==> config.mk <==
export PLATFORM = asap7
export DESIGN_NAME = led_pulse_stretcher
export DESIGN_NICKNAME = d
export VERILOG_FILES = /design/src/rtl/led_pulse_pkg.sv /design/src/rtl/led_pulse_stretcher_rise_detect.sv /design/src/rtl/led_pulse_stretcher.sv
export SDC_FILE = /design/constraint.sdc
export NUM_CORES = 1
export LEC_CHECK = 0
export ABC_AREA = 1
export BUFFER_PORTS_ARGS = -buffer_cell BUFx2_ASAP7_75t_R
export CAP_MARGIN = 30
export CORE_UTILIZATION = 40
export CORNER = BC
export CTS_CLUSTER_SIZE = 30
export DETAILED_ROUTE_END_ITERATION = 16
export HOLD_SLACK_MARGIN = 12.0
export PLACE_DENSITY = 0.68
export SLEW_MARGIN = 5
export SYNTH_ARGS = -nofsm -noshare
export SYNTH_HDL_FRONTEND = slang
export SYNTH_SLANG_ARGS = --single-unit
==> constraint.sdc <==
# times in ps, capacitances in fF
create_clock -name i_Clk -period 170 [get_ports i_Clk]
set_input_delay 8.5 -clock i_Clk [delete_from_list [all_inputs] [get_ports i_Clk]]
set_output_delay 8.5 -clock i_Clk [all_outputs]
set_load 3 [all_outputs]
==> src/rtl/led_pulse_pkg.sv <==
// Shared definitions for the LED pulse stretcher: state encoding and width helpers.
// Optional feature macro used by the top: LED_PULSE_QUEUE_EN (pending-event queue).
package led_pulse_pkg;

    typedef logic [1:0] state_t;

    localparam state_t ST_IDLE = 2'd0;
    localparam state_t ST_ON   = 2'd1;
    localparam state_t ST_GAP  = 2'd2;

    // Phase counter width: wide enough to hold the longer of the two phase lengths.
    function automatic int f_cnt_width(input int on_cks, input int off_cks);
        int m;
        m = (on_cks > off_cks) ? on_cks : off_cks;
        return (m < 1) ? 1 : $clog2(m + 1);
    endfunction

    // Pending-count width for a saturation limit of pend_max.
    function automatic int f_pend_width(input int pend_max);
        return (pend_max < 1) ? 1 : $clog2(pend_max + 1);
    endfunction

endpackage

==> src/rtl/led_pulse_stretcher_rise_detect.sv <==
// Rising-edge detector. The delayed copy runs every cycle with no reset, so a level that is
// already high when a surrounding reset is released does not look like a fresh edge.
module rise_detect (
    input  logic i_Clk,
    input  logic i_Sig,
    output logic o_Rise
);
    logic r_Evt_d;

    // Delay the input by one cycle, unconditionally.
    always_ff @(posedge i_Clk) begin
        r_Evt_d <= i_Sig;
    end

    assign o_Rise = i_Sig & ~r_Evt_d;
endmodule

==> src/rtl/led_pulse_stretcher.sv <==
// LED pulse stretcher: each accepted rising edge on i_Event becomes one LED-on pulse of
// ON_CKS cycles followed by a dark gap of OFF_CKS cycles.
// Define LED_PULSE_QUEUE_EN to queue events that arrive while busy (up to PEND_MAX); without it
// such events are dropped and o_Pending is tied to zero.
module led_pulse_stretcher
    import led_pulse_pkg::*;
#(
    parameter int ON_CKS   = 250000,
    parameter int OFF_CKS  = 250000,
    parameter int PEND_MAX = 15
) (
    input  logic                          i_Clk,
    input  logic                          i_Rst,
    input  logic                          i_Event,
    output logic                          o_Led,
    output logic                          o_Busy,
    output logic [$clog2(PEND_MAX+1)-1:0] o_Pending
);
    localparam int CW = f_cnt_width(ON_CKS, OFF_CKS);
    localparam int PW = $clog2(PEND_MAX + 1);

    localparam logic [CW-1:0] ON_LAST  = CW'(ON_CKS - 1);
    localparam logic [CW-1:0] OFF_LAST = CW'(OFF_CKS - 1);

    logic          w_Rise;
    logic          w_Accept;
    state_t        r_State;
    state_t        w_State_Next;
    logic [CW-1:0] r_Cnt;
    logic          r_Led;
    logic          r_Busy;
    logic          w_Led_Next;
    logic          w_Busy_Next;
    logic          w_On_End;
    logic          w_Gap_End;
    logic          w_Pend_Nz;

    rise_detect u_rise_detect (
        .i_Clk  (i_Clk),
        .i_Sig  (i_Event),
        .o_Rise (w_Rise)
    );

    // An edge seen while reset is asserted is discarded rather than remembered.
    assign w_Accept  = w_Rise & ~i_Rst;
    assign w_On_End  = (r_State == ST_ON)  && (r_Cnt == ON_LAST);
    assign w_Gap_End = (r_State == ST_GAP) && (r_Cnt == OFF_LAST);

`ifdef LED_PULSE_QUEUE_EN
    logic [PW-1:0] r_Pend;
    logic          w_Inc;
    logic          w_Dec;

    assign w_Pend_Nz = (r_Pend != '0);
    // Every accepted event queues, except one that directly launches a blink from an empty IDLE.
    assign w_Inc = w_Accept && !((r_State == ST_IDLE) && !w_Pend_Nz);
    // A queued event is consumed whenever a blink is launched from the queue.
    assign w_Dec = w_Pend_Nz && ((r_State == ST_IDLE) || w_Gap_End);

    // Pending counter: saturating increment, decrement on launch, net zero when both coincide.
    always_ff @(posedge i_Clk) begin
        if (i_Rst) begin
            r_Pend <= '0;
        end else if (w_Inc && !w_Dec) begin
            if (r_Pend != PW'(PEND_MAX)) begin
                r_Pend <= r_Pend + 1'b1;
            end
        end else if (!w_Inc && w_Dec) begin
            r_Pend <= r_Pend - 1'b1;
        end
    end

    assign o_Pending = r_Pend;
`else
    assign w_Pend_Nz = 1'b0;
    assign o_Pending = '0;
`endif

    // Next-state decision for the IDLE -> ON -> GAP cycle.
    always_comb begin
        w_State_Next = r_State;
        case (r_State)
            ST_IDLE: begin
                if (w_Accept || w_Pend_Nz) begin
                    w_State_Next = ST_ON;
                end
            end
            ST_ON: begin
                if (w_On_End) begin
                    w_State_Next = ST_GAP;
                end
            end
            ST_GAP: begin
                if (w_Gap_End) begin
                    w_State_Next = w_Pend_Nz ? ST_ON : ST_IDLE;
                end
            end
            default: begin
                w_State_Next = ST_IDLE;
            end
        endcase
    end

    // Output decode from the upcoming state so LED and busy are registered alongside it.
    always_comb begin
        w_Led_Next  = (w_State_Next == ST_ON);
        w_Busy_Next = (w_State_Next != ST_IDLE);
    end

    // State register with registered LED and busy outputs.
    always_ff @(posedge i_Clk) begin
        if (i_Rst) begin
            r_State <= ST_IDLE;
            r_Led   <= 1'b0;
            r_Busy  <= 1'b0;
        end else begin
            r_State <= w_State_Next;
            r_Led   <= w_Led_Next;
            r_Busy  <= w_Busy_Next;
        end
    end

    // Phase counter: restarts on every state change, never runs past the terminal compare.
    always_ff @(posedge i_Clk) begin
        if (i_Rst) begin
            r_Cnt <= '0;
        end else if ((w_State_Next != r_State) || (r_State == ST_IDLE)) begin
            r_Cnt <= '0;
        end else begin
            r_Cnt <= r_Cnt + 1'b1;
        end
    end

    assign o_Led  = r_Led;
    assign o_Busy = r_Busy;
endmodule

==> results of run 1 <==
[metal layers]
| layer | vias up | GRT usage | routed length, um |
|---|---|---|---|
| M3 | 16 | 0.0911 | 120 |
| M5 | 0 | 0.0182 | 6 |
| M6 | 0 | 0 | 0 |
| M1 | 456 | - | - |
| M4 | 7 | 0.0125 | 7 |
| M7 | - | 0 | 0 |
| M2 | 546 | 0.0843 | 99 |
[metrics by stage]
step,TNS (ps),area (um^2),hold slack (ps),cells,setup slack [ps]
after global routing,-5.61,21.2,17.7,208,-1.52
after global placement,0,20.2,11.0,196,3.30
final,0,21.2,19.9,208,3.87
after floorplan,-121,17.7,-0.698,136,-13.8
after CTS,0,20.9,17.8,206,2.72
after detailed placement,0,20.2,11.2,196,2.03
[worst max-delay path by stage]
stage	startpoint	to	slack, ps	cells after the start
2_1_floorplan	r_Cnt[0]	r_Cnt[7]	-14	7
3_3_place_gp	r_Cnt[1]	r_Cnt[8]	3	7
3_5_place_dp	r_Cnt[1]	r_Cnt[1]	2	7
4_1_cts	r_Cnt[1]	r_Cnt[4]	3	7
5_1_grt	r_Cnt[0]	r_Cnt[8]	-2	7
6_report	r_Cnt[1]	r_Cnt[8]	4	7
[area by class of cell]
cell class              count  area, um^2
fillers                   210        21.4
clock buffers               4       0.335
well taps                  48        1.40
multi-input cells          84        9.74
flip-flops and latches     22        6.42
repair buffers             25        2.16
inverters                  21        1.02
tie cells                   4       0.175
[tightest hold or removal path: stages]
cell and delay, ps:
BUFx2 11, BUFx2 12, BUFx2 12, BUFx2 13, BUFx2 13
[cell usage in the layout, fill, tap and decap left out, drive strengths merged]
master and count:
AO21 2, NOR3 2, XOR2 2, XNOR2 1, AND3 16, NAND2 20, BUF 29, OAI21 5
AOI21 2, AND4 1, NOR2 14, AND2 10, TIELO 4, DFFHQN 22, OR4 1, NAND3 6
INV 21, OR2 2
[power by group through the flow]
stage | Clock, uW | Combinational [uW] | Sequential (uW)
5_1_grt | 108 | 23.3 | 197
3_5_place_dp | 0 | 19.2 | 205
6_report | 100 | 22.2 | 197
2_1_floorplan | 0 | 15.8 | 205
3_3_place_gp | 0 | 19.1 | 205
4_1_cts | 102 | 22.3 | 197
[cells by family after synthesis]
group                  count (synthesis)  synth area share
flip-flops                            22             0.366
XOR/XNOR                               3            0.0275
AO/OA/AOI/OAI                          9            0.0566
AND/OR/NAND/NOR                       72             0.464
buffers and inverters                 26            0.0832
other                                  1           0.00250
[timing repair]
action | CTS | global route
hold buffers | 6 | 0
endpoints found under the setup margin | 0 | 11
hold endpoints to repair | 4 | 0
resized for setup | 0 | 1
setup buffers | 0 | 2
[sequential cells by signal, summed over array words and instances (netlist names)]
name,count
o_Led,1
r_Cnt,18
o_Busy,1
r_State,1
u_rise_detect.r_Evt_d,1
==> flow_summary.toml, run 1 <==
[floorplanning]
io_pins = 9
core_um2 = 42.7
die_h_um = 8.62
start_util = 0.411
dieArea_um2 = 74.3
die_w_um = 8.62
row_count = 24

[timing]
hold_viol_final = 0
min_period_ps = 166
setup_viol = 0
layout_worst_path_cycle_share = 0.977
drv_slew = 0
finClkSkew_ps = 3.29
max_slew_margin = 0.885
rsz0062_at_grt = "yes"
clock.fmax_mhz = 6020
tightestPinTransition_ps = 36.6

[worst_hold_path]
min-delay-start = "i_Event"
min_to = "u_rise_detect.r_Evt_d"
hold_class = "in2reg"
holdPathStages = 5

[run_status]
run_status = "complete, no violations"

[pwr]
p_comb_frac = 0.070
p_int_uw = 244
leakage_uw = 0.0137
ir_drop_mv = 2.61
power.share.clock = 0.314
power_uw = 320
p_sw_uw = 76.0
p_per_area_nw_per_um2 = 15100
netSwitchingFraction = 0.238
seqPwrFrac = 0.617

[synthesis]
seq_area_frac_synth = 0.366
syn_avg_cell_area_um2 = 0.132
synth_warnings = 1
ys.flop_type = "DFFHQNx1"
yosys.area.top_type = "DFFHQNx1"
ys_types = 27
ys_top_cells_by_area = "DFFHQNx1, NAND2x1, AND3x4"
async_reset_ff_frac = 0
ys_ff_latch = 22
mappedNetlistArea_um2 = 17.5
yosysTopAreaCellShare = 0.366
yosysMostFrequentCell = "DFFHQNx1"
synthCells = 133
yosys-top-cells-count = "DFFHQNx1, NAND2x1, INVx1"

[setup_path]
crit_path_end_kind = "flop"
critPathMaxStageDelay_ps = 48
critPathRequiredTime_ps = 199
timing.rr.start = "r_Cnt[1]"
timing.rr.end = "r_Cnt[8]"
path_class = "reg2reg"
cp_slowest_cell = "DFFHQNx1"
rrSetupSlack_ps = 4
start_kind = "flop"
cp.arrival_ps = 195
cp_top_family = "simple AND/OR/NAND/NOR gates"
r2r_cells = 7
crit_path_max_fanout = 9
cp_num_buf_inv = 2
path_cells = "NOR2x2 -> AND2x4 -> INVx5 -> NOR3x2 -> AOI21x1 -> BUFx6f -> AND3x4"

[clock_network]
cts_sinks = 22
htreeDepth = 1
clk_latency_ps = 36
cts-buffers-inserted = 3
cts_buffer_depth = 2
cts-root-buf = "BUFx2"
clk_pin_slew_ps = 28
cts_tree = "done"

[routing]
routedWlPerCell_um = 1.12
dr.pass1.iters = 3
drtIter0Drc = 11
postRouteAntennaNets = 0
vias_per_cell = 4.93
drcViolationCount = 0
wirelength_um = 233
num_vias = 1025

[global_route]
grt_pass1_wl_um = 411
grt_usage = 0.0426
grt_overflow = 0
grt_max_degree = 13
grt_pass1_vias = 1068

[placed_design]
io_buffers = 4
gp_congestion = 0.487
dp_hpwl_um = 189

[finish]
final_util = 0.498
n_antenna_cell = 0
syn2layout_area_growth_pct = 21.2
drive_above_1_share = 0.363
fin_nets = 164

[job]
maxCapViolCount = 0
No activity file was read; power rests on OpenSTA's default activity.
==> run 2: changes to the inputs <==
--- a/config.mk
+++ b/config.mk
@@ -10,6 +10,7 @@
 export CAP_MARGIN = 30
 export CORE_UTILIZATION = 40
 export CORNER = BC
+export CTS_BUF_LIST = BUFx4_ASAP7_75t_R BUFx8_ASAP7_75t_R
 export CTS_CLUSTER_SIZE = 30
 export DETAILED_ROUTE_END_ITERATION = 16
 export HOLD_SLACK_MARGIN = 12.0
==> run 2 against run 1 <==
Compared with the run above:
- flip-flop and latch count is the same
- first-iteration DRC count shrank 9.1%
- die area is the same
- critical path depth is the same
- setup slack gained 1.7 ps
- final cell count shrank 0.96%
- via count shrank 0.98%
- global-route usage shrank 0.12 points
- critical endpoint is now r_Cnt[4]
==> flow_summary.toml, run 2 (same netlist as run 1, synthesis figures left out) <==
[run_status]
run_status = "complete, no violations"

[pwr]
p_comb_frac = 0.063
p_sw_uw = 75.8
p_per_area_nw_per_um2 = 16600
p_int_uw = 275
leakage_uw = 0.0135
seqPwrFrac = 0.564
netSwitchingFraction = 0.216
ir_drop_mv = 3.65
power.share.clock = 0.373

[finish]
regMostFlops = "r_Cnt"
final_common_cell = "DFFHQNx1"
final_util = 0.494
fin_nets = 162
postLayoutCellArea_um2 = 21.1
n_antenna_cell = 0
largest_reg_flops = 18
drive_above_1_share = 0.348
layout_common_cells = "DFFHQNx1, NAND2x1, INVx1, NOR2x1, BUFx3"
syn2layout_area_growth_pct = 20.3

[global_route]
grt_pass1_wl_um = 406
grt_usage = 0.0415
grt_overflow = 0
grt_pass1_vias = 1069
grt_max_degree = 13

[placed_design]
io_buffers = 4
place_area_um2 = 20.2
dp_hpwl_um = 189
pre_cts_ws_ps = 2.03
gp_congestion = 0.487

[clock_network]
cts-root-buf = "BUFx4"
cts_buffer_depth = 2
cts_tree = "done"
htreeDepth = 1
clk_pin_slew_ps = 18
clk_latency_ps = 40
cts_sinks = 22
cts-buffers-inserted = 3

[timing]
drv_slew = 0
max_slew_margin = 0.885
finClkSkew_ps = 1.89
setup_viol = 0
min_period_ps = 164
clock.fmax_mhz = 6080
setup_tns_ps = 0
rsz0062_at_grt = "no"
fin_ws_ps = 5.61
hold_viol_final = 0
tightestPinTransition_ps = 37.0
layout_worst_path_cycle_share = 0.967

[floorplanning]
start_util = 0.411
io_pins = 9
dieArea_um2 = 74.3
die_w_um = 8.62
die_h_um = 8.62
core_um2 = 42.7
row_count = 24

[setup_path]
start_kind = "flop"
timing.rr.end = "r_Cnt[4]"
crit_path_max_fanout = 9
timing.rr.start = "r_Cnt[1]"
r2r_cells = 7
rrSetupSlack_ps = 6
critPathRequiredTime_ps = 203
cp.arrival_ps = 197
crit_path_end_kind = "flop"
path_class = "reg2reg"

[worst_hold_path]
min-delay-start = "i_Event"
min_to = "u_rise_detect.r_Evt_d"
hold_class = "in2reg"
holdPathStages = 5

[routing]
wirelength_um = 229
drcViolationCount = 0
routedWlPerCell_um = 1.11
dr.pass1.iters = 3
postRouteAntennaNets = 0
num_vias = 1015
drtIter0Drc = 10
wl_m3_um = 120
vias_per_cell = 4.93
drt-m2-wl_um = 95
m4_length_um = 9

[job]
maxCapViolCount = 0
-- run 2: per-layer routing --
metal,up-vias,track usage,part of all wire
M7,-,0,0
M6,0,0,0
M5,0,0.0131,0.017
M4,7,0.0125,0.039
M3,20,0.0911,0.52
M2,535,0.0829,0.41
M1,453,-,-
-- run 2: power groups by stage --
stage / sequential [uW] / combinational (uW) / clock (uW)
after floorplan: 205 / 15.8 / 0
after global placement: 205 / 19.1 / 0
after detailed placement: 205 / 19.2 / 0
after CTS: 198 / 22.3 / 132
after global routing: 197 / 23.3 / 138
final: 198 / 22.2 / 131
-- run 2: area by class of cell --
class,instances,area [um^2]
tie,4,0.175
inverter,21,1.02
tap,48,1.40
clock buffer,4,0.481
sequential,22,6.42
timing repair buffer,23,1.98
fill,212,21.6
multi-input combinational,84,9.61
-- run 2: metrics by stage --
step | instances | power [uW] | hold slack [ps]
finish | 206 | 351 | 16.7
global route | 206 | 359 | 15.8
CTS | 206 | 352 | 15.4
detailed placement | 196 | 224 | 11.2
global placement | 196 | 224 | 11.0
floorplan | 136 | 221 | -0.698
-- run 2: what timing repair did --
item,in CTS,in global routing
gates resized for setup,0,0
setup buffers,0,0
hold buffers,6,0
endpoints found under the hold margin,4,0
-- run 2: worst max path at each step --
stage,startpoint,end
2_1_floorplan,r_Cnt[0],r_Cnt[7]
3_3_place_gp,r_Cnt[1],r_Cnt[8]
3_5_place_dp,r_Cnt[1],r_Cnt[1]
4_1_cts,r_Cnt[1],r_Cnt[4]
5_1_grt,r_Cnt[0],r_Cnt[8]
6_report,r_Cnt[1],r_Cnt[4]
-- run 2: critical path: stages, from the launching register on --
cell and delay [ps]:
DFFHQNx1 46, NOR2x2 16, AND2x4 19, INVx5 7, NOR3x2 11, AOI21x1 16, BUFx6f 19, AND3x4 20
==> run 3: changes to the inputs <==
--- a/config.mk
+++ b/config.mk
@@ -8,6 +8,7 @@
 export ABC_AREA = 1
 export BUFFER_PORTS_ARGS = -buffer_cell BUFx2_ASAP7_75t_R
 export CAP_MARGIN = 30
+export CORE_MARGIN = 3
 export CORE_UTILIZATION = 40
 export CORNER = BC
 export CTS_BUF_LIST = BUFx4_ASAP7_75t_R BUFx8_ASAP7_75t_R
@@ -18,4 +19,6 @@
 export SLEW_MARGIN = 5
 export SYNTH_ARGS = -nofsm -noshare
 export SYNTH_HDL_FRONTEND = slang
+export SYNTH_HIERARCHICAL = 1
+export SYNTH_MINIMUM_KEEP_SIZE = 0
 export SYNTH_SLANG_ARGS = --single-unit
==> run 3 against run 2 <==
Compared with the run above:
- cell area up 1.1%
- sequential power about the same
- clock power down 22%
- critical path depth up 2
- fmax up 0.29%
- register-to-register slack about the same
- non-clock buffer count up 2
- via count up 4.2%
- largest cell class unchanged
- clock skew down 0.21 ps
- routed wire length up 16%
- combinational power up 5%
- hold slack worse by 0.44 ps
==> flow_summary.toml, run 3 <==
[run_status]
run_status = "complete, no violations"

[finish]
n_antenna_cell = 0
syn2layout_area_growth_pct = 19.5
postLayoutCellArea_um2 = 21.3
regMostFlops = "r_Cnt"
regArea_um2 = 6.42
final_common_cell = "NOR2x1"
layout_common_cells = "NOR2x1, DFFHQNx1, INVx1, NAND2x1"
largest_reg_flops = 18
drive_above_1_share = 0.352
multi_input_area_um2 = 9.97
fillCellCount = 213
fin_nets = 167

[synthesis]
seq_area_frac_synth = 0.360
synth_xor_area_frac = 0.0989
yosys-top-cells-count = "NOR2x1, DFFHQNx1, NAND2x1"
ys_types = 24
synth_warnings = 33
ys_top_cells_by_area = "DFFHQNx1, NOR2x1, NAND2x1"
synth_compound_area_frac = 0.104
yosys.area.top_type = "DFFHQNx1"
syn_avg_cell_area_um2 = 0.131
yosysTopAreaCellShare = 0.360
mappedNetlistArea_um2 = 17.8
ys.flop_type = "DFFHQNx1"
synth_fa_ha_area_frac = 0
yosysMostFrequentCell = "NOR2x1"
synthCells = 136
ys_ff_latch = 22
synth_comb_area_leader = "simple AND/OR/NAND/NOR gates"
yosys.area_share.simple = 0.353
async_reset_ff_frac = 0

[floorplanning]
die_h_um = 12.7
io_pins = 9
start_util = 0.432
die_w_um = 12.7
dieArea_um2 = 161
row_count = 23
core_um2 = 41.2

[pwr]
power_uw = 323
netSwitchingFraction = 0.228
power.share.clock = 0.316
leakage_uw = 0.0133
seqPwrFrac = 0.612
p_int_uw = 250
p_per_area_nw_per_um2 = 15200
p_comb_frac = 0.072
p_sw_uw = 73.7
ir_drop_mv = 5.30

[placed_design]
gp_congestion = 0.461
pre_cts_ws_ps = 4.15
place_area_um2 = 20.5
io_buffers = 4
dp_hpwl_um = 222

[routing]
m4_length_um = 12
postRouteAntennaNets = 0
wl_m3_um = 136
drtIter0Drc = 17
routedWlPerCell_um = 1.27
vias_per_cell = 5.09
dr.pass1.iters = 2
num_vias = 1058
drt-m2-wl_um = 109
drcViolationCount = 0
wirelength_um = 265

[setup_path]
critPathRequiredTime_ps = 202
crit_path_end_kind = "flop"
cp.arrival_ps = 196
path_class = "reg2reg"
crit_path_max_fanout = 9
start_kind = "flop"

[timing]
clock.fmax_mhz = 6100
layout_worst_path_cycle_share = 0.964
setup_tns_ps = 0
setup_viol = 0
fin_ws_ps = 6.09
hold_viol_final = 0
min_period_ps = 164
drv_slew = 0
rsz0062_at_grt = "yes"
finClkSkew_ps = 1.68
max_slew_margin = 0.874
tightestPinTransition_ps = 40.2

[global_route]
grt_pass1_vias = 1057
grt_pass1_wl_um = 452
grt_usage = 0.0212
grt_overflow = 0
grt_max_degree = 12

[clock_network]
clk_pin_slew_ps = 18
cts-root-buf = "BUFx4"
cts_buffer_depth = 2
clk_latency_ps = 39
cts_tree = "done"
cts-buffers-inserted = 3
htreeDepth = 1
cts_setup_buffers = 0
cts_sinks = 22

[worst_hold_path]
hold_class = "in2reg"

[job]
maxCapViolCount = 0
run 3: final timing paths:
check	start	to	slack, ps	depth (start not counted)
hold / removal	i_Event	u_rise_detect/r_Evt_d	16	5
setup / recovery	r_Cnt[17]	r_Cnt[16]	6	9
hold reg to reg	o_Led	o_Led	48	2
setup reg to reg	r_Cnt[17]	r_Cnt[16]	6	9
run 3: kinds of logic (layout without fill, tap and decap cells):
| kind of cell | after synthesis | in the layout |
|---|---|---|
| AND/OR/NAND/NOR | 63 | 63 |
| buffers and inverters | 23 | 46 |
| AO/OA/AOI/OAI | 16 | 16 |
| XOR/XNOR | 11 | 11 |
| flip-flops | 22 | 22 |
| other | 1 | 4 |
run 3: worst max-delay path, stage by stage (launching register included):
cell and delay [ps]:
DFFHQNx1 48, INVx3 9, NAND2x1 9, NOR2x1 13, NAND2x2 16, INVx4 7, NAND2x2 8, OAI21x1 11
BUFx6f 20, AOI21x1 11
run 3: stage by stage:
stage                     utilization  cells  hold slack [ps]
after detailed placement        0.497    198             11.7
after global routing            0.517    208             16.4
after global placement          0.497    198             11.7
after floorplan                     -    139           -0.698
after CTS                       0.517    208             15.8
final                           0.517    208             16.2
run 3: routing by layer:
| metal | share of wire | GRT usage |
|---|---|---|
| M2 | 0.41 | 0.0423 |
| M3 | 0.51 | 0.0438 |
| M4 | 0.045 | 0.00829 |
| M5 | 0.026 | 0.00793 |
| M6 | 0 | 0 |
| M7 | 0 | 0 |
run 3: what timing repair did:
| item | CTS | global route |
|---|---|---|
| gates resized for setup | 0 | 0 |
| setup endpoints to repair | 0 | 2 |
| hold buffers | 7 | 0 |
| endpoints found under the hold margin | 4 | 0 |
run 3: power by group through the flow:
| stage | clock (uW) | sequential, uW | combinational [uW] |
|---|---|---|---|
| finish | 102 | 198 | 23.2 |
| global route | 109 | 198 | 24.5 |
| CTS | 104 | 198 | 23.2 |
| detailed placement | 0 | 205 | 19.8 |
| global placement | 0 | 205 | 19.6 |
| floorplan | 0 | 205 | 18.0 |
run 3: area by class of cell:
type	instances	share of cell area
inverters	18	0.0424
clock buffers	3	0.0144
well taps	46	0.0629
repair buffers	25	0.103
flip-flops and latches	22	0.301
multi-input cells	90	0.468
tie cells	4	0.00821
